**config.mk**
```make
export PLATFORM = asap7
export DESIGN_NAME = program_sequencer
export DESIGN_NICKNAME = d
export VERILOG_FILES = /design/src/rtl/program_sequencer.sv
export SDC_FILE = /design/constraint.sdc
export NUM_CORES = 1
export LEC_CHECK = 0
export ABC_AREA = 1
export BUFFER_PORTS_ARGS = -buffer_cell BUFx2_ASAP7_75t_R
export CORE_MARGIN = 0.5
export CORE_UTILIZATION = 55
export CORNER = WC
export CTS_CLUSTER_SIZE = 8
export DETAILED_ROUTE_END_ITERATION = 10
export PLACE_DENSITY = 0.91
export SLEW_MARGIN = 10
export SYNTH_ARGS = -nofsm -noshare
export SYNTH_HDL_FRONTEND = slang
export SYNTH_SLANG_ARGS = --single-unit
```
**constraint.sdc**
```tcl
# times in ps, capacitances in fF
create_clock -name clk -period 865 [get_ports clk]
set_input_delay 86.5 -clock clk [delete_from_list [all_inputs] [get_ports clk]]
set_output_delay 86.5 -clock clk [all_outputs]
set_load 5 [all_outputs]
```
**src/rtl/program_sequencer.sv**
```systemverilog
// rtl/program_sequencer.sv - three-state HALT/FETCH/EXEC instruction sequencer with PC, IR and address mux
module program_sequencer (
    input  logic       clk,
    input  logic       resetN,
    input  logic       run,
    input  logic       step,
    input  logic [7:0] dbus,
    input  logic [7:0] xreg,
    input  logic       immediate,
    input  logic       doJump,
    output logic [7:0] ir,
    output logic [7:0] pc,
    output logic [7:0] addr,
    output logic       exec,
    output logic       fetch,
    output logic       halted
);

    // One-hot encoding so the status outputs are plain register bits.
    typedef enum logic [2:0] {
        S_HALT  = 3'b001,
        S_FETCH = 3'b010,
        S_EXEC  = 3'b100
    } state_t;

    state_t     state_q, state_d;
    logic [7:0] pc_q, pc_d;
    logic [7:0] ir_q, ir_d;

    always_comb begin
        state_d = state_q;
        pc_d    = pc_q;
        ir_d    = ir_q;
        case (state_q)
            S_HALT: begin
                if (run || step) begin
                    state_d = S_FETCH;
                end
            end
            S_FETCH: begin
                state_d = S_EXEC;
                ir_d    = dbus;
                pc_d    = pc_q + 8'd1;
            end
            S_EXEC: begin
                state_d = run ? S_FETCH : S_HALT;
                // A jump overrides the operand-skip increment.
                if (doJump) begin
                    pc_d = dbus;
                end else if (immediate) begin
                    pc_d = pc_q + 8'd1;
                end
            end
            default: begin
                state_d = S_HALT;
            end
        endcase
    end

    always_ff @(posedge clk or negedge resetN) begin
        if (!resetN) begin
            state_q <= S_HALT;
            pc_q    <= 8'h00;
            ir_q    <= 8'h00;
        end else begin
            state_q <= state_d;
            pc_q    <= pc_d;
            ir_q    <= ir_d;
        end
    end

    assign halted = state_q[0];
    assign fetch  = state_q[1];
    assign exec   = state_q[2];
    assign pc     = pc_q;
    assign ir     = ir_q;
    assign addr   = (exec && !immediate) ? xreg : pc_q;

endmodule
```
**asap7_excerpts/config.mk**
```make
# Some lines of asap7/config.mk
# A value set with ?= is a default, which the design's own settings replace.
export DONT_USE_CELLS          = *x1p*_ASAP7* *xp*_ASAP7*
export DONT_USE_CELLS          += SDF* ICG*
export MIN_ROUTING_LAYER       ?= M2
export MIN_CLK_ROUTING_LAYER   ?= M4
export MAX_ROUTING_LAYER       ?= M7
```
**asap7_excerpts/tech.lef**
```lef
# Some lines of asap7/lef/asap7_tech_1x_201209.lef
LAYER M2
  TYPE ROUTING ;
  DIRECTION HORIZONTAL ;
  WIDTH 0.018 ;
  PITCH 0.045 0.036 ;
END M2
LAYER M3
  TYPE ROUTING ;
  DIRECTION VERTICAL ;
  PITCH 0.036 ;
  WIDTH 0.018 ;
END M3
LAYER M4
  TYPE ROUTING ;
  DIRECTION HORIZONTAL ;
  PITCH 0.048 ;
  WIDTH 0.024 ;
END M4
LAYER M5
  TYPE ROUTING ;
  DIRECTION VERTICAL ;
  PITCH 0.048 ;
  WIDTH 0.024 ;
END M5
LAYER M6
  TYPE ROUTING ;
  DIRECTION HORIZONTAL ;
  PITCH 0.064 ;
  WIDTH 0.032 ;
END M6
LAYER M7
  TYPE ROUTING ;
  DIRECTION VERTICAL ;
  PITCH 0.064 ;
  WIDTH 0.032 ;
  TYPE ROUTING ;
  DIRECTION VERTICAL ;
END M7
# Some lines of asap7/lef/asap7sc7p5t_28_R_1x_220121a.lef
SITE asap7sc7p5t
  CLASS CORE ;
  SIZE 0.054 BY 0.270 ;
END asap7sc7p5t
```
**asap7_excerpts/setRC.tcl**
```tcl
# Some lines of asap7/setRC.tcl
# kohm/um and fF/um, for estimates until the routed wires are extracted.
set_layer_rc -layer M2 -resistance 4.62311E-02 -capacitance 1.84542E-01
set_layer_rc -layer M3 -resistance 3.63251E-02 -capacitance 1.53955E-01
set_layer_rc -layer M4 -resistance 2.03083E-02 -capacitance 1.89434E-01
set_layer_rc -layer M5 -resistance 1.93005E-02 -capacitance 1.71593E-01
set_layer_rc -layer M6 -resistance 1.18619E-02 -capacitance 1.76146E-01
set_layer_rc -layer M7 -resistance 1.25311E-02 -capacitance 1.47030E-01
set_wire_rc -signal -resistance 3.23151E-02 -capacitance 1.73323E-01
set_wire_rc -clock -resistance 5.13971E-02 -capacitance 1.44549E-01
```
**asap7_excerpts/cells.lib**
```liberty
/* Excerpt of the cell library that the flow read, with its values unchanged. It holds, for a
   selection of cell families, the type with the most total area after synthesis (run 1). It also
   covers part of the worst setup path after synthesis (run 1). Delay tables are given for some arcs
   of that path. Where several tables fit an arc's edges, the slowest sets its delay; tables that
   set no delay on this path are left out. The other tables are samples, cut to their first index
   points. Units and nominal conditions, the same in each file, are given once. Other cells,
   attributes and tables are omitted. */
/* asap7/lib/NLDM/asap7sc7p5t_AO_RVT_SS_nldm_211120.lib.gz */
library (asap7sc7p5t_AO_RVT_SS_nldm_211120) {
  delay_model : table_lookup;
  capacitive_load_unit (1,ff);
  leakage_power_unit : "1pW";
  time_unit : "1ps";
  voltage_unit : "1V";
  nom_temperature : 100;
  nom_voltage : 0.63;
  operating_conditions (PVT_0P63V_100C) {
    process : 1;
    temperature : 100;
    voltage : 0.63;
  }
  cell (AO21x1_ASAP7_75t_R) {
    area : 0.08748;
    leakage_power () {
      value : 1595.57;
    }
    pin (Y) {
      direction : output;
      function : "(A1 * A2) + (B)";
      max_capacitance : 46.08;
    }
    pin (A1) {
      direction : input;
      capacitance : 0.514506;
      rise_capacitance : 0.514506;
      fall_capacitance : 0.50706;
    }
    pin (A2) {
      direction : input;
      capacitance : 0.528252;
      rise_capacitance : 0.528014;
      fall_capacitance : 0.528252;
    }
    pin (B) {
      direction : input;
      capacitance : 0.529141;
      rise_capacitance : 0.525341;
      fall_capacitance : 0.529141;
    }
  }
}
/* asap7/lib/NLDM/asap7sc7p5t_INVBUF_RVT_SS_nldm_220122.lib.gz */
library (asap7sc7p5t_INVBUF_RVT_SS_nldm_211120) {
  lu_table_template (delay_template_7x7_x1) {
    variable_1 : input_net_transition;
    variable_2 : total_output_net_capacitance;
  }
  cell (INVx1_ASAP7_75t_R) {
    area : 0.04374;
    leakage_power () {
      value : 707.158;
    }
    pin (Y) {
      direction : output;
      function : "!A";
      max_capacitance : 46.08;
    }
    pin (A) {
      direction : input;
      capacitance : 0.578766;
      rise_capacitance : 0.578766;
      fall_capacitance : 0.578112;
    }
  }
  cell (INVx4_ASAP7_75t_R) {
    area : 0.08748;
    pin (Y) {
      direction : output;
      function : "!A";
      max_capacitance : 184.32;
      timing () {
        related_pin : "A";
        timing_sense : negative_unate;
        timing_type : combinational;
        cell_rise (delay_template_7x7_x1) {
          index_1 ("5, 10, 20, 40, 80, 160, 320");
          index_2 ("2.88, 5.76, 11.52, 23.04, 46.08, 92.16, 184.32");
          values ( \
            "9.30112, 14.0842, 23.317, 41.8386, 78.8539, 152.86, 300.86", \
            "11.1185, 15.8046, 25.1258, 43.6477, 80.6309, 154.612, 302.613", \
            "14.5135, 19.4828, 28.7898, 47.4417, 84.4313, 158.437, 306.26", \
            "19.2144, 26.0585, 36.3191, 54.8211, 92.11, 166.13, 314.061", \
            "25.3503, 34.9555, 49.2317, 70.1159, 106.984, 180.638, 328.333", \
            "33.1468, 46.2314, 66.203, 95.5096, 137.691, 211.106, 358.591", \
            "42.8763, 61.0605, 88.4635, 128.598, 187.184, 272.361, 420.526" \
          );
        }
      }
    }
    pin (A) {
      direction : input;
      capacitance : 2.17094;
      rise_capacitance : 2.17094;
      fall_capacitance : 2.16903;
    }
  }
}
/* asap7/lib/NLDM/asap7sc7p5t_OA_RVT_SS_nldm_211120.lib.gz */
library (asap7sc7p5t_OA_RVT_SS_nldm_211120) {
  lu_table_template (delay_template_7x7_x1) {
    variable_1 : input_net_transition;
    variable_2 : total_output_net_capacitance;
  }
  cell (OAI21x1_ASAP7_75t_R) {
    area : 0.11664;
    pin (Y) {
      direction : output;
      function : "(!A1 * !A2) + (!B)";
      max_capacitance : 46.08;
      timing () {
        related_pin : "B";
        timing_sense : negative_unate;
        timing_type : combinational;
        when : "(!A1 * A2)";
        cell_fall (delay_template_7x7_x1) {
          index_1 ("5, 10, 20, 40, 80, 160, 320");
          index_2 ("0.72, 1.44, 2.88, 5.76, 11.52, 23.04, 46.08");
          values ( \
            "11.4153, 14.6976, 21.1678, 33.7366, 58.9104, 109.034, 209.31", \
            "12.956, 16.2643, 22.6897, 35.372, 60.4675, 110.628, 210.918", \
            "16.2831, 19.6217, 26.0018, 38.6751, 63.8983, 114.026, 214.193", \
            "21.2404, 25.5968, 32.918, 45.6785, 70.674, 120.624, 220.797", \
            "27.8851, 33.9448, 43.7124, 59.3138, 84.8061, 134.846, 234.697", \
            "37.1255, 45.199, 58.4517, 79.5789, 112.051, 162.29, 262.003", \
            "50.0386, 60.8046, 78.3693, 106.97, 150.131, 216.462, 319.775" \
          );
        }
      }
    }
    pin (A1) {
      direction : input;
      capacitance : 1.02824;
      rise_capacitance : 1.02824;
      fall_capacitance : 1.01848;
    }
    pin (A2) {
      direction : input;
      capacitance : 0.874367;
      rise_capacitance : 0.874367;
      fall_capacitance : 0.872499;
    }
    pin (B) {
      direction : input;
      capacitance : 1.16756;
      rise_capacitance : 1.16664;
      fall_capacitance : 1.16756;
    }
  }
}
/* asap7/lib/NLDM/asap7sc7p5t_SEQ_RVT_SS_nldm_220123.lib */
library (asap7sc7p5t_SEQ_RVT_SS_nldm_220123) {
  power_lut_template (passive_power_template_7x1) {
    variable_1 : input_transition_time;
  }
  cell (DFFASRHQNx1_ASAP7_75t_R) {
    area : 0.37908;
    leakage_power () {
      value : 4004.39;
    }
    pin (QN) {
      direction : output;
      function : "IQN";
      max_capacitance : 46.08;
    }
    pin (CLK) {
      direction : input;
      capacitance : 0.433982;
      rise_capacitance : 0.433982;
      fall_capacitance : 0.433396;
      internal_power () {
        when : "(!D * !RESETN * !SETN * !QN)";
        rise_power (passive_power_template_7x1) {
          index_1 ("5, 10, 20");
          values ( \
            "0.212268, 0.210696, 0.208206" \
          );
        }
      }
    }
    pin (D) {
      direction : input;
      capacitance : 0.527811;
      rise_capacitance : 0.527811;
      fall_capacitance : 0.521693;
    }
    pin (RESETN) {
      direction : input;
      capacitance : 0.704025;
      rise_capacitance : 0.704025;
      fall_capacitance : 0.701066;
    }
    pin (SETN) {
      direction : input;
      capacitance : 1.02641;
      rise_capacitance : 1.02641;
      fall_capacitance : 1.0259;
    }
    ff (IQN,IQNN) {
      clear : "!SETN";
      clocked_on : "CLK";
      next_state : "!D";
      preset : "!RESETN";
    }
  }
}
/* asap7/lib/NLDM/asap7sc7p5t_SIMPLE_RVT_SS_nldm_211120.lib.gz */
library (asap7sc7p5t_SIMPLE_RVT_SS_nldm_211120) {
  lu_table_template (delay_template_7x7_x1) {
    variable_1 : input_net_transition;
    variable_2 : total_output_net_capacitance;
  }
  power_lut_template (power_template_7x7_x1) {
    variable_1 : input_transition_time;
    variable_2 : total_output_net_capacitance;
  }
  cell (AND3x2_ASAP7_75t_R) {
    area : 0.10206;
    pin (Y) {
      direction : output;
      function : "(A * B * C)";
      max_capacitance : 92.16;
      timing () {
        related_pin : "A";
        timing_sense : positive_unate;
        timing_type : combinational;
        cell_rise (delay_template_7x7_x1) {
          index_1 ("5, 10, 20, 40, 80, 160, 320");
          index_2 ("1.44, 2.88, 5.76, 11.52, 23.04, 46.08, 92.16");
          values ( \
            "39.347, 45.9631, 57.0417, 76.6989, 114.137, 188.136, 335.773", \
            "40.6604, 47.2846, 58.4741, 78.1009, 115.529, 189.483, 337.114", \
            "43.343, 49.9639, 61.0295, 80.6889, 118.134, 192.142, 339.798", \
            "49.6849, 56.2925, 67.3672, 86.9997, 124.438, 198.465, 346.096", \
            "60.5579, 67.3084, 78.4107, 98.093, 135.591, 209.623, 357.276", \
            "76.2499, 83.1626, 94.417, 114.356, 152.178, 226.281, 373.93", \
            "98.7731, 106.328, 118.074, 138.161, 175.937, 250.391, 398.169" \
          );
        }
      }
    }
    pin (A) {
      direction : input;
      capacitance : 0.548068;
      rise_capacitance : 0.547896;
      fall_capacitance : 0.548068;
    }
    pin (B) {
      direction : input;
      capacitance : 0.509482;
      rise_capacitance : 0.509482;
      fall_capacitance : 0.499963;
    }
    pin (C) {
      direction : input;
      capacitance : 0.542222;
      rise_capacitance : 0.542222;
      fall_capacitance : 0.531635;
    }
  }
  cell (NAND2x1_ASAP7_75t_R) {
    area : 0.08748;
    leakage_power () {
      value : 1019.9;
    }
    pin (Y) {
      direction : output;
      function : "(!A) + (!B)";
      max_capacitance : 46.08;
      internal_power () {
        related_pin : "B";
        rise_power (power_template_7x7_x1) {
          index_1 ("5, 10");
          index_2 ("0.72, 1.44");
          values ( \
            "0.154834, 0.159677", \
            "0.148475, 0.154539" \
          );
        }
      }
    }
    pin (A) {
      direction : input;
      capacitance : 0.924899;
      rise_capacitance : 0.924899;
      fall_capacitance : 0.89242;
    }
    pin (B) {
      direction : input;
      capacitance : 0.924444;
      rise_capacitance : 0.924352;
      fall_capacitance : 0.924444;
    }
  }
  cell (NOR2x1_ASAP7_75t_R) {
    area : 0.08748;
    leakage_power () {
      value : 1352.53;
    }
    pin (Y) {
      direction : output;
      function : "(!A * !B)";
      max_capacitance : 46.08;
    }
    pin (A) {
      direction : input;
      capacitance : 0.940205;
      rise_capacitance : 0.913092;
      fall_capacitance : 0.940205;
    }
    pin (B) {
      direction : input;
      capacitance : 0.955654;
      rise_capacitance : 0.955654;
      fall_capacitance : 0.953931;
    }
  }
}
```
# Yosys cells after proc, flatten, opt, wreduce, memory -nomap -nowiden
# Cells that the tools add are included.
# totals
regBits,19
out_inout_bits,27
# op_classes
add_sub_neg,1
eq_ne,5
mux,7
reduce_logical,5
# ops
cell,n
8-bit 2-to-1 mux,3
8-bit case mux with 2 select lines,1
3-bit case mux with 3 select lines,1
"8-bit by 1-bit adder with 8-bit output, second input constant",1
"3-bit by 1-bit == test with 1-bit output, second input constant",1
"3-bit by 2-bit == test with 1-bit output, second input constant",1
"3-bit == test, second input constant",1
3-bit 2-to-1 mux,1
"3-bit inequality test, second input constant",1
2-bit 2-to-1 mux,1
"2-bit inequality test, second input constant",1
2-bit AND reduction,1
2-bit nonzero test,1
1-bit logical AND,1
1-bit logical NOT,1
1-bit logical OR,1

# Logic depth before layout (Yosys ltp)
# Gate-level depths: netlist (run 1).
# depth
word_depth,4
mapped_depth,7
depth_no_buf,7

# Worst setup path before layout (run 1)
# Ideal clock, no wire load.
# synth_timing
path_kind,register to register
startpoint,reg state_q[1]
endpoint,"reg pc_q[1], in the netlist pc[1]"
arrival_ps,351.7
t_required_ps,827.5
setup_slack_ps,475.8
stages_incl_launch_ff,8
path_buffers,1
synth_period_minus_slack_ps,389.2
path_cell_list,DFFASRHQNx1 > INVx4 > AND3x2 > BUFx12f > AOI21x1 > INVx5 > OAI21x1 > NAND2x1
# synth_via
elab_chain_len,3
# synth_rtl
item,line,source
from (decl),26,"state_t state_q, state_d;"
from (signal assigned),66,state_q <= state_d;
3-bit == test / 3-bit by 2-bit == test with 1-bit output (equally long branches),34,case (state_q)
3-bit inequality test (no line) / 2-bit nonzero test (equally long branches),n/a,
2-bit AND reduction (no line),n/a,
to (signal assigned),67,pc_q <= pc_d;
to (decl),27,"logic [7:0] pc_q, pc_d;"
# Several ways; a longest one is shown, not always the timed one.
# A chain may end at the register's enable or synchronous reset.

# Final worst setup path (run 1)
# layout_timing
startpoint,reg state_q[2]
endpoint,out addr[1]
# layout_via
elab_chain_len,2
# layout_rtl
item,line,source
1-bit logical AND,77,assign addr = (exec && !immediate) ? xreg : pc_q;
8-bit 2-to-1 mux,77,
to (decl),13,"output logic [7:0] addr,"
# No other way between the ends.

# Cells and area after synthesis (run 1), for the excerpt's cell types
# synth_cell_usage
cell_type,n,area_um2
DFFASRHQNx1,19,7.203
NAND2x1,23,2.012
AO21x1,17,1.487
NOR2x1,16,1.400
INVx1,29,1.268
OAI21x1,9,1.050
AND3x2,1,0.102
INVx4,1,0.087
types not in the excerpt (14),41,4.403
total,156,19.012

# Cell delays on the worst setup path before layout (run 1)
# Ideal clock, no wire load.
# synth_launch
path_kind,register to register
launch_clock_arrival_ps,0.0
# synth_path_arcs
cell_type,pins,edge_in_out,input_transition_ps,fanout,load_cap_fF,arc_delay_ps,out_arrival_ps
DFFASRHQNx1,CLK to QN,rise to fall,0.0,3,3.80,108.6,108.6
INVx4,A to Y,fall to rise,68.7,2,5.55,31.8,140.4
AND3x2,A to Y,rise to rise,38.3,1,2.18,52.5,192.9
BUFx12f,A to Y,rise to rise,28.5,10,9.22,31.6,224.5
AOI21x1,B to Y,rise to fall,18.6,10,10.29,49.3,273.8
INVx5,A to Y,fall to rise,101.9,7,6.81,36.9,310.7
OAI21x1,B to Y,rise to fall,45.8,1,0.92,23.5,334.2
NAND2x1,B to Y,fall to rise,24.9,1,0.53,17.5,351.7
# synth_capture
arrival_ps,351.7
t_required_ps,827.5
setup_slack_ps,475.8

==> results of run 1 <==
## through the flow
| stage | utilization (%) | cells |
|---|---|---|
| 6_report | 73.15 | 262 |
| 5_1_grt | 73.15 | 262 |
| 4_1_cts | 73.15 | 262 |
| 3_5_place_dp | 72.27 | 258 |
| 3_3_place_gp | 72.27 | 258 |
| 2_1_floorplan | - | 174 |
## metal layers
layer,wire length [um],global-route usage (%),share of wire (%)
M7,0,0,0
M6,0,0,0
M5,7,2.452,2.3
M4,33,2.255,11
M3,142,16.23,46
M2,122,20.23,40
## sequential cells by signal, indices dropped and copies added (netlist names)
| signal | cells |
|---|---|
| ir | 8 |
| pc | 8 |
| state_q | 3 |
## layout by cell type (no fill, tap or decap), types with 3 or more instances in the layout
cell         count
AOI21x1          9
TIEHIx1         19
BUFx2           52
AND3x1           9
NOR2x1          16
AND2x2           4
DFFASRHQNx1     19
OAI21x1          9
AO21x1          17
NAND2x1         23
INVx1           29
NAND3x1          3
## cell families (layout without fill, tap and decap cells)
group           Yosys count  after routing  synth area share, %
simple gates             61             61                29.68
flops                    19             19                37.88
compound gates           36             36                19.56
buf+inv                  37             83                10.97
xor+xnor                  2              2                1.687
other cells               1             19               0.2301
## report_power, final
group | switching, uW | internal [uW] | leakage (uW) | total (uW)
Combinational | 57.5 | 35.6 | 0.186 | 93.2
Clock | 5.84 | 3.67 | 0.00377 | 9.51
Sequential | 9.20 | 32.1 | 0.0427 | 41.3
Total | 72.5 | 71.3 | 0.232 | 144
## final cells by class
class | count | share of cell area (%)
Sequential cell | 19 | 29.78
Inverter | 31 | 6.028
Timing Repair Buffer | 48 | 14.47
Multi-Input combinational cell | 99 | 40.02
Clock buffer | 4 | 1.206
Tap cell | 42 | 5.063
Tie cell | 19 | 3.436
## worst register-to-register path: stages (launching register included)
cell	delay [ps]
DFFASRHQNx1	108
INVx1	73
NAND3x1	45
NOR2x1	116
AND2x2	67
OAI21x1	17
NAND2x1	19
## worst max-delay path by stage
stage,to,slack (ps),from
after floorplan,pc[1],476,state_q[1]
after global placement,pc[1],407,state_q[2]
after detailed placement,pc[1],398,state_q[2]
after CTS,addr[1],387,state_q[2]
after global routing,addr[6],368,state_q[2]
final,addr[1],390,state_q[2]
==> impl_metrics.tcl, run 1 <==
set metrics [dict create \
    yosysTopAreaCell "DFFASRHQNx1" \
    drt-pass1-iter-count 2 \
    design.die.area_sq_um 47.32 \
    dominantRegCellSynth "DFFASRHQNx1" \
    post-synth-top-count-cell "INVx1" \
    reg2reg_from "state_q[2]" \
    drt-initial-drc-count 3 \
    timing.critical_path.slowest_cell_delay_ps 108 \
    first_pass_grt_wire_length_um 534 \
    maxCapViolations 0 \
    pre_cts_ws_ps 397.7 \
    vdd_ir_drop_max_mv 4.301 \
    worstRegToRegCells 6 \
    tritoncts_num_sinks 19 \
    netlist.area_leader.share_pct 37.88 \
    core.rowCount 21 \
    dpl-instance-area_sq_um 23.90 \
    regToRegSetupSlack_ps 394 \
    flow.area_growth_from_synthesis_pct 27.23 \
    finish.net_count 243 \
    clk_latency_ps 66 \
    vias_per_cell 5.408 \
    crit_path_cell_trace "INVx1 -> NAND2x1 -> AO21x1 -> BUFx2" \
    achievable-frequency_ghz 2.103 \
    power.leakage_uw 0.2325 \
    yosys_warnings 1 \
    cp.buffers_inverters 2 \
    multi_input_comb_area_sq_um 9.681 \
    detail_route.wirelength_um 307 \
    drive_above_1_share_pct 28.64 \
    cts_hold_repair.buffers 0 \
    critical_path.startpoint_type "flip-flop" \
    mappedNetlistArea_sq_um 19.01 \
    synthesis.instances 156 \
    postCtsSetupRepairBufs 0 \
    fin_area_sq_um 24.19 \
    yosysUniqueCellTypes 22 \
    gpl.final_weighted_congestion 0.4840 \
    first_global_vias 1338 \
    diodes 0 \
    core_area_sq_um 33.07 \
    tritoncts.num_buffers 3 \
    synth_seq_area_share_pct 37.88 \
    grt_usage_pct 8.381 \
    total_power_divided_by_cell_area_mw_per_mm2 5955 \
    layout.filler_cells 199 \
    setup_slack_ps 389.5 \
    timing.critical_path.to_type "primary output" \
    cts_tree "done" \
    worstPathArrival_ps 389 \
    cts_root_buf "BUFx2" \
    route.vias.total 1417 \
    buffer_ports.inserted 48 \
    design_power_total_uw 144.0 \
    cp_top_family "buffers and inverters" \
    timing.final.max_slew_violations 0 \
    period_minus_slack_ps 475.5 \
    detail_route.drc_violations 0 \
    r2r_end "pc[1]" \
    post_cts_resized 0 \
    chipHeight_um 6.879 \
    setup_crit_path_kind "flip-flop to primary output" \
    clock_path_buffers 2 \
    timing_worst_slew_pin_value_ps 222.7 \
    worst_setup_hold_path_clk_slew_ps 48 \
    num_io_pins 49 \
    critical-path-slowest-cell "DFFASRHQNx1" \
    layout_worst_path_cycle_share_pct 54.97 \
    synth.ff_latch_count 19 \
    outcome "completed" \
    report.final.setup_viol 0 \
    wl_per_cell_um 1.172 \
    ff_latch_area_sq_um 7.203 \
    synth_top_cells_by_area "DFFASRHQNx1 38%, NAND2x1 11%, AO21x1 7.8%" \
    dp_hpwl_um 258.9 \
    worst-path-max-fanout 11 \
    finalHoldWorstSlack_ps 28.29 \
    die_w_um 6.879 \
    netlist_top_cells_count "29 x INVx1, 23 x NAND2x1, 19 x DFFASRHQNx1" \
    grt_remaining_overflow 0 \
    synthesis.area_per_instance_sq_um 0.1219 \
    maximum_number_of_pins_on_one_net_before_global_route_repair 20 \
    clock_tree.htree_level_count 1 \
    worstPathRequired_ps 779 \
    worst-path-stages 4 \
    drt.antenna.violating_nets 0 \
    hold_path.class "input port to asynchronous set/reset pin" \
    maxSlewHeadroom_pct 30.41 \
    rsz_0062_raised_after_global_routing "false" \
    final.setup.tns_ps 0 \
    start_util_pct 57.50 \
    synthArstFlopShare_pct 100.0 \
    final_hold_viol_count 0 \
    finalClockSkew_ps 5.270 \
]
Power figures use the tool's default switching activity.
==> run 2: changes to the inputs <==
- CORE_UTILIZATION: 55 -> 51
- PLACE_DENSITY: 0.91 -> 0.86
- clock period: 865 -> 450 ps (I/O delays scaled with it)
==> run 2 against run 1 <==
  * Sequential share of layout area decreased by 0.92 points
  * Worst hold slack got worse by 24 ps
  * Sequential power increased by 89%
  * Non-clock buffer count increased by 9
  * Worst setup slack got worse by 370 ps
  * Cell area increased by 3.2%
  * Register-to-register slack got worse by 350 ps
==> impl_metrics.tcl, run 2 (same netlist as run 1, synthesis figures left out) <==
set metrics [dict create \
    grt_usage_pct 8.662 \
    regToRegSetupSlack_ps 47 \
    gpl.final_weighted_congestion 0.5044 \
    use_m4_pct 2.277 \
    final_common_cell "BUFx2" \
    clock_path_buffers 2 \
    num_io_pins 49 \
    drt-initial-drc-count 34 \
    drive_above_1_share_pct 31.88 \
    finalClockSkew_ps 5.974 \
    worstPathArrival_ps 381 \
    die_w_um 7.105 \
    non_filler_instances 273 \
    buffer_ports.inserted 48 \
    min-delay-start "dbus[2]" \
    start_util_pct 52.92 \
    detail_route.wirelength_um 335 \
    detail_route.drc_violations 0 \
    tritoncts_num_sinks 19 \
    design.die.area_sq_um 50.48 \
    layout_common_cells "61 x BUFx2, 29 x INVx1, 22 x NAND2x1" \
    total_power_divided_by_cell_area_mw_per_mm2 11260 \
    drt.antenna.violating_nets 0 \
    maxSlewHeadroom_pct 45.30 \
    worst_setup_hold_path_clk_slew_ps 49 \
    period_minus_slack_ps 426.1 \
    core.rowCount 22 \
    wl_per_cell_um 1.227 \
    drt-pass1-iter-count 2 \
    chipHeight_um 7.105 \
    setup_crit_path_kind "flip-flop to primary output" \
    first_pass_grt_wire_length_um 562 \
    worstRegToRegCells 6 \
    first_global_vias 1374 \
    switching_share_pct 50.36 \
    worstPathRequired_ps 405 \
    timing.final.max_slew_violations 0 \
    achievable-frequency_ghz 2.347 \
    cts_tree "done" \
    report.final.setup_viol 0 \
    worst-path-max-fanout 10 \
    min_to "ir[2]" \
    finish.net_count 252 \
    clk_latency_ps 67 \
    power_frac_comb_pct 65.7 \
    route.vias.total 1511 \
    grt_util_m3_pct 17.24 \
    core_area_sq_um 35.93 \
    finalHoldWorstSlack_ps 4.090 \
    cts_root_buf "BUFx2" \
    global_route.peak_usage_layer "M2" \
    gr-usage-m2_pct 20.00 \
    timing.critical_path.to_type "primary output" \
    final.setup.tns_ps 0 \
    clockPowerShare_pct 6.6 \
    layout_worst_path_cycle_share_pct 94.68 \
    clock_tree.htree_level_count 1 \
    internal-power_uw 139.3 \
    maximum_number_of_pins_on_one_net_before_global_route_repair 20 \
    switchingPower_uw 141.6 \
    dp_hpwl_um 280.7 \
    numPlacedInstances 264 \
    vias_per_cell 5.535 \
    postCtsSetupRepairBufs 0 \
    critical_path.startpoint_type "flip-flop" \
    r2r_end "pc[6]" \
    vdd_ir_drop_max_mv 3.368 \
    flow.area_growth_from_synthesis_pct 31.29 \
    reg2reg_from "state_q[2]" \
    timing.hold.worst_path_depth 2 \
    hold_path.class "input port to flip-flop" \
    final_hold_viol_count 0 \
    rsz_0062_raised_after_global_routing "false" \
    grt_remaining_overflow 0 \
    outcome "completed" \
    power.leakage_uw 0.2446 \
    diodes 0 \
    maxCapViolations 0 \
    sequentialPowerShare_pct 27.8 \
    tritoncts.num_buffers 3 \
    timing_worst_slew_pin_value_ps 175.0 \
]
run 2: power by group through the flow:
stage	Sequential, uW	Clock (uW)	Combinational (uW)
final	78.0	18.5	185
after global routing	79.1	19.7	193
after CTS	78.1	18.5	185
after detailed placement	79.0	0	184
after global placement	78.8	0	182
after floorplan	76.8	0	150
run 2: per-stage QoR:
step	total power (uW)	worst slack (ps)	util [%]	instance area [sq um]
floorplan	227.0	60.80	-	19.80
global placement	261.2	54.83	67.49	24.25
detailed placement	263.2	49.07	67.49	24.25
CTS	281.5	11.47	68.51	24.61
global route	291.6	7.554	69.48	24.96
finish	281.1	23.92	69.48	24.96
run 2: timing repair:
action,in CTS,in global routing
endpoints found under the setup margin,0,8
hold endpoints to repair,18,4
resized for setup,0,1
hold buffers,1,4
run 2: worst max-delay path, cell delays in order (launching register included):
cell and delay (ps):
DFFASRHQNx1 108, INVx1 34, BUFx2 58, NAND2x2 31, AO21x1 40, BUFx2 42
run 2: how the worst max path moves through the flow:
| stage | start | to | slack, ps | depth (start not counted) |
|---|---|---|---|---|
| 4_1_cts | state_q[2] | addr[4] | 11 | 5 |
| 2_1_floorplan | state_q[1] | pc[1] | 61 | 7 |
| 6_report | state_q[2] | addr[0] | 24 | 5 |
| 3_3_place_gp | state_q[2] | pc[3] | 55 | 6 |
| 5_1_grt | state_q[2] | addr[0] | 8 | 5 |
| 3_5_place_dp | state_q[2] | pc[3] | 49 | 6 |
run 2: area by class of cell:
cell class	count	area, sq um
multi-input combinational	99	9.739
fill	200	10.96
tie	19	0.8311
tap	44	1.283
sequential	19	7.203
timing repair buffer	57	4.155
inverter	31	1.458
clock buffer	4	0.2916
run 2: per-layer routing:
| layer | share of wire [%] | wire length [um] |
|---|---|---|
| M2 | 38 | 127 |
| M3 | 49 | 163 |
| M4 | 11 | 36 |
| M5 | 2.1 | 7 |
| M6 | 0 | 0 |
| M7 | 0 | 0 |
==> run 3: changes to the inputs <==
- ABC_AREA: 1 -> unset
- CORE_UTILIZATION: 51 -> 45
- PLACE_DENSITY: 0.86 -> 0.82
- clock period: 450 -> 381 ps (I/O delays scaled with it)
==> run 3 against run 2 <==
  * The run now ends with negative setup slack unresolved
  * Clock power grew 58%
  * Clock-buffer cell count is the same
  * First-iteration DRC count down 91%
  * Worst hold slack got worse by 0.16 ps
  * Critical path type unchanged
  * Largest power group unchanged
==> impl_metrics.tcl, run 3 <==
set metrics [dict create \
    outcome "complete, but fails checks" \
    failed_checks "negative setup slack" \
    path_common_cell "BUFx3" \
    maximum_number_of_pins_on_one_net_before_global_route_repair 19 \
    reg2reg_from "state_q[2]" \
    mappedNetlistArea_sq_um 16.53 \
    chipHeight_um 7.061 \
    critical-path-slowest-cell "DFFASRHQNx1" \
    synthesis.instances 128 \
    diodes 0 \
    synth_top_cells_by_area "DFFASRHQNx1 44%, AO21x1 14%, NOR2x1 10%" \
    timing.critical_path.to_type "primary output" \
    worst-path-max-fanout 8 \
    clock_tree.htree_level_count 1 \
    finish.net_count 241 \
    design_power_total_uw 310.1 \
    tritoncts_num_sinks 19 \
    grt_usage_pct 9.586 \
    final_hold_viol_count 0 \
    report.final.setup_viol 8 \
    synth_seq_area_share_pct 43.56 \
    period_minus_slack_ps 390.5 \
    netlist_top_cells_count "26 x AO21x1, 19 x DFFASRHQNx1, 19 x INVx1, 19 x NOR2x1" \
    wl_per_cell_um 1.477 \
    synth.ff_latch_count 19 \
    dominantRegCellSynth "DFFASRHQNx1" \
    die_w_um 7.061 \
    worst_setup_hold_path_clk_slew_ps 49 \
    design.die.area_sq_um 49.86 \
    layout_worst_path_cycle_share_pct 102.5 \
    r2r_end "pc[4]" \
    tritoncts.num_buffers 3 \
    layout_common_cells "64 x BUFx2, 26 x AO21x1, 19 x INVx1, 19 x DFFASRHQNx1, 19 x TIEHIx1" \
    setup_slack_ps -9.484 \
    buffer_ports.inserted 48 \
    route.vias.total 1513 \
    clock_path_buffers 2 \
    regToRegSetupSlack_ps 10 \
    vias_per_cell 5.775 \
    dp_hpwl_um 288.4 \
    layout.filler_cells 195 \
    netlist.area_leader.share_pct 43.56 \
    worstPathRequired_ps 343 \
    flow.area_growth_from_synthesis_pct 46.65 \
    crit_path_cell_trace "BUFx3 -> NOR2x2 -> BUFx6f -> NOR2x1 -> AO21x1 -> BUFx3" \
    core.rowCount 22 \
    first_global_vias 1447 \
    worstRegToRegCells 6 \
    yosysTopAreaCell "DFFASRHQNx1" \
    final_common_cell "BUFx2" \
    drt-pass1-iter-count 3 \
    finalClockSkew_ps 7.245 \
    drt-initial-drc-count 3 \
    hold_path.class "input port to asynchronous set/reset pin" \
    cp_top_family "buffers and inverters" \
    setup_crit_path_kind "flip-flop to primary output" \
    drt.antenna.violating_nets 0 \
    yosysUniqueCellTypes 26 \
    first_pass_grt_wire_length_um 596 \
    total_power_divided_by_cell_area_mw_per_mm2 12790 \
    vdd_ir_drop_max_mv 3.717 \
    maxCapViolations 0 \
    worstPathArrival_ps 352 \
    pre_cts_ws_ps 8.371 \
    achievable-frequency_ghz 2.561 \
    clk_latency_ps 68 \
    core_area_sq_um 35.60 \
    detail_route.wirelength_um 387 \
    start_util_pct 46.44 \
    critical_path.startpoint_type "flip-flop" \
    timing_worst_slew_pin_value_ps 89.75 \
    gpl.final_weighted_congestion 0.5259 \
    post-synth-top-count-cell "AO21x1" \
    grt_remaining_overflow 0 \
    synthArstFlopShare_pct 100.0 \
    yosys_warnings 1 \
    drive_above_1_share_pct 43.58 \
    cts_tree "done" \
    timing.critical_path.slowest_cell_delay_ps 103 \
    detail_route.drc_violations 0 \
    cp.buffers_inverters 3 \
    timing.final.max_slew_violations 0 \
    cts_root_buf "BUFx2" \
    maxSlewHeadroom_pct 71.95 \
    synthesis.area_per_instance_sq_um 0.1292 \
    rsz_0062_raised_after_global_routing "true" \
    num_io_pins 49 \
    power.leakage_uw 0.2719 \
]
[run 3: cell types whose count changed in the layout (fill, tap and decap cells not counted), sizes merged, moves of 4 or more]
cell | previous run | this run
AO21 | 17 | 26
OA211 | 0 | 4
OAI21 | 9 | 3
AOI21 | 9 | 1
OA21 | 0 | 4
NAND2 | 23 | 1
BUF | 61 | 78
INV | 31 | 22
AND3 | 10 | 4
AO22 | 1 | 5
[run 3: how the worst max path moves through the flow]
stage,depth (start not counted),slack [ps],endpoint,from
after floorplan,6,-20,pc[2],state_q[0]
after global placement,6,18,addr[6],state_q[2]
after CTS,6,-10,addr[2],state_q[2]
final,6,-9,addr[2],state_q[2]
after detailed placement,6,8,addr[2],state_q[2]
after global routing,6,-24,addr[5],state_q[2]
[run 3: layout make-up]
class | instances | area, sq um | area share (%)
clock buffer | 4 | 0.4228 | 1.744
multi-input combinational | 80 | 7.829 | 32.29
tie | 19 | 0.8311 | 3.428
timing repair buffer | 74 | 5.642 | 23.27
sequential | 19 | 7.203 | 29.71
tap | 44 | 1.283 | 5.292
inverter | 22 | 1.035 | 4.269
[run 3: report_power, final]
part	leakage, uW	internal, uW	switching, uW
Sequential	0.0412	69.5	15.6
Clock	0.00707	14.9	14.3
Combinational	0.224	81.4	114
[run 3: kinds of logic after synthesis]
| group | after synthesis | share of synthesized area (%) |
|---|---|---|
| simple gates | 35 | 19.22 |
| compound gates | 44 | 27.07 |
| buf+inv | 29 | 9.877 |
| other cells | 1 | 0.2646 |
| flops | 19 | 43.56 |
[run 3: metrics by stage]
step | hold WS (ps) | cell area [sq um] | utilization, % | setup TNS, ps | cells
final | 3.934 | 24.25 | 68.10 | -55.25 | 262
after global placement | 62.78 | 22.28 | 62.57 | 0 | 241
after floorplan | -4.742 | 17.35 | - | -39.20 | 146
after global routing | 1.038 | 24.25 | 68.10 | -170.6 | 262
after CTS | 2.554 | 23.90 | 67.12 | -68.10 | 258
after detailed placement | 63.76 | 22.28 | 62.57 | 0 | 241
[run 3: metal layers]
metal / track usage, % / vias to the layer above / wire length (um) / share of wire (%)
M1: - / 589 / - / -
M7: 0 / - / 0 / 0
M6: 0 / 0 / 0 / 0
M2: 17.26 / 772 / 114 / 29
M5: 4.039 / 0 / 16 / 4.1
M4: 2.196 / 29 / 43 / 11
M3: 22.76 / 123 / 212 / 55
[run 3: worst min-delay path: stages]
cell   delay, ps
BUFx2         19
BUFx2         22
BUFx2         40
[run 3: timing repair]
| item | CTS | global route |
|---|---|---|
| endpoints found under the setup margin | 8 | 12 |
| endpoints found under the hold margin | 28 | 0 |
| pin swaps | 0 | 1 |
| cloned | 1 | 1 |
| resized for setup | 13 | 0 |
| setup buffers | 1 | 3 |
| hold buffers | 11 | 0 |
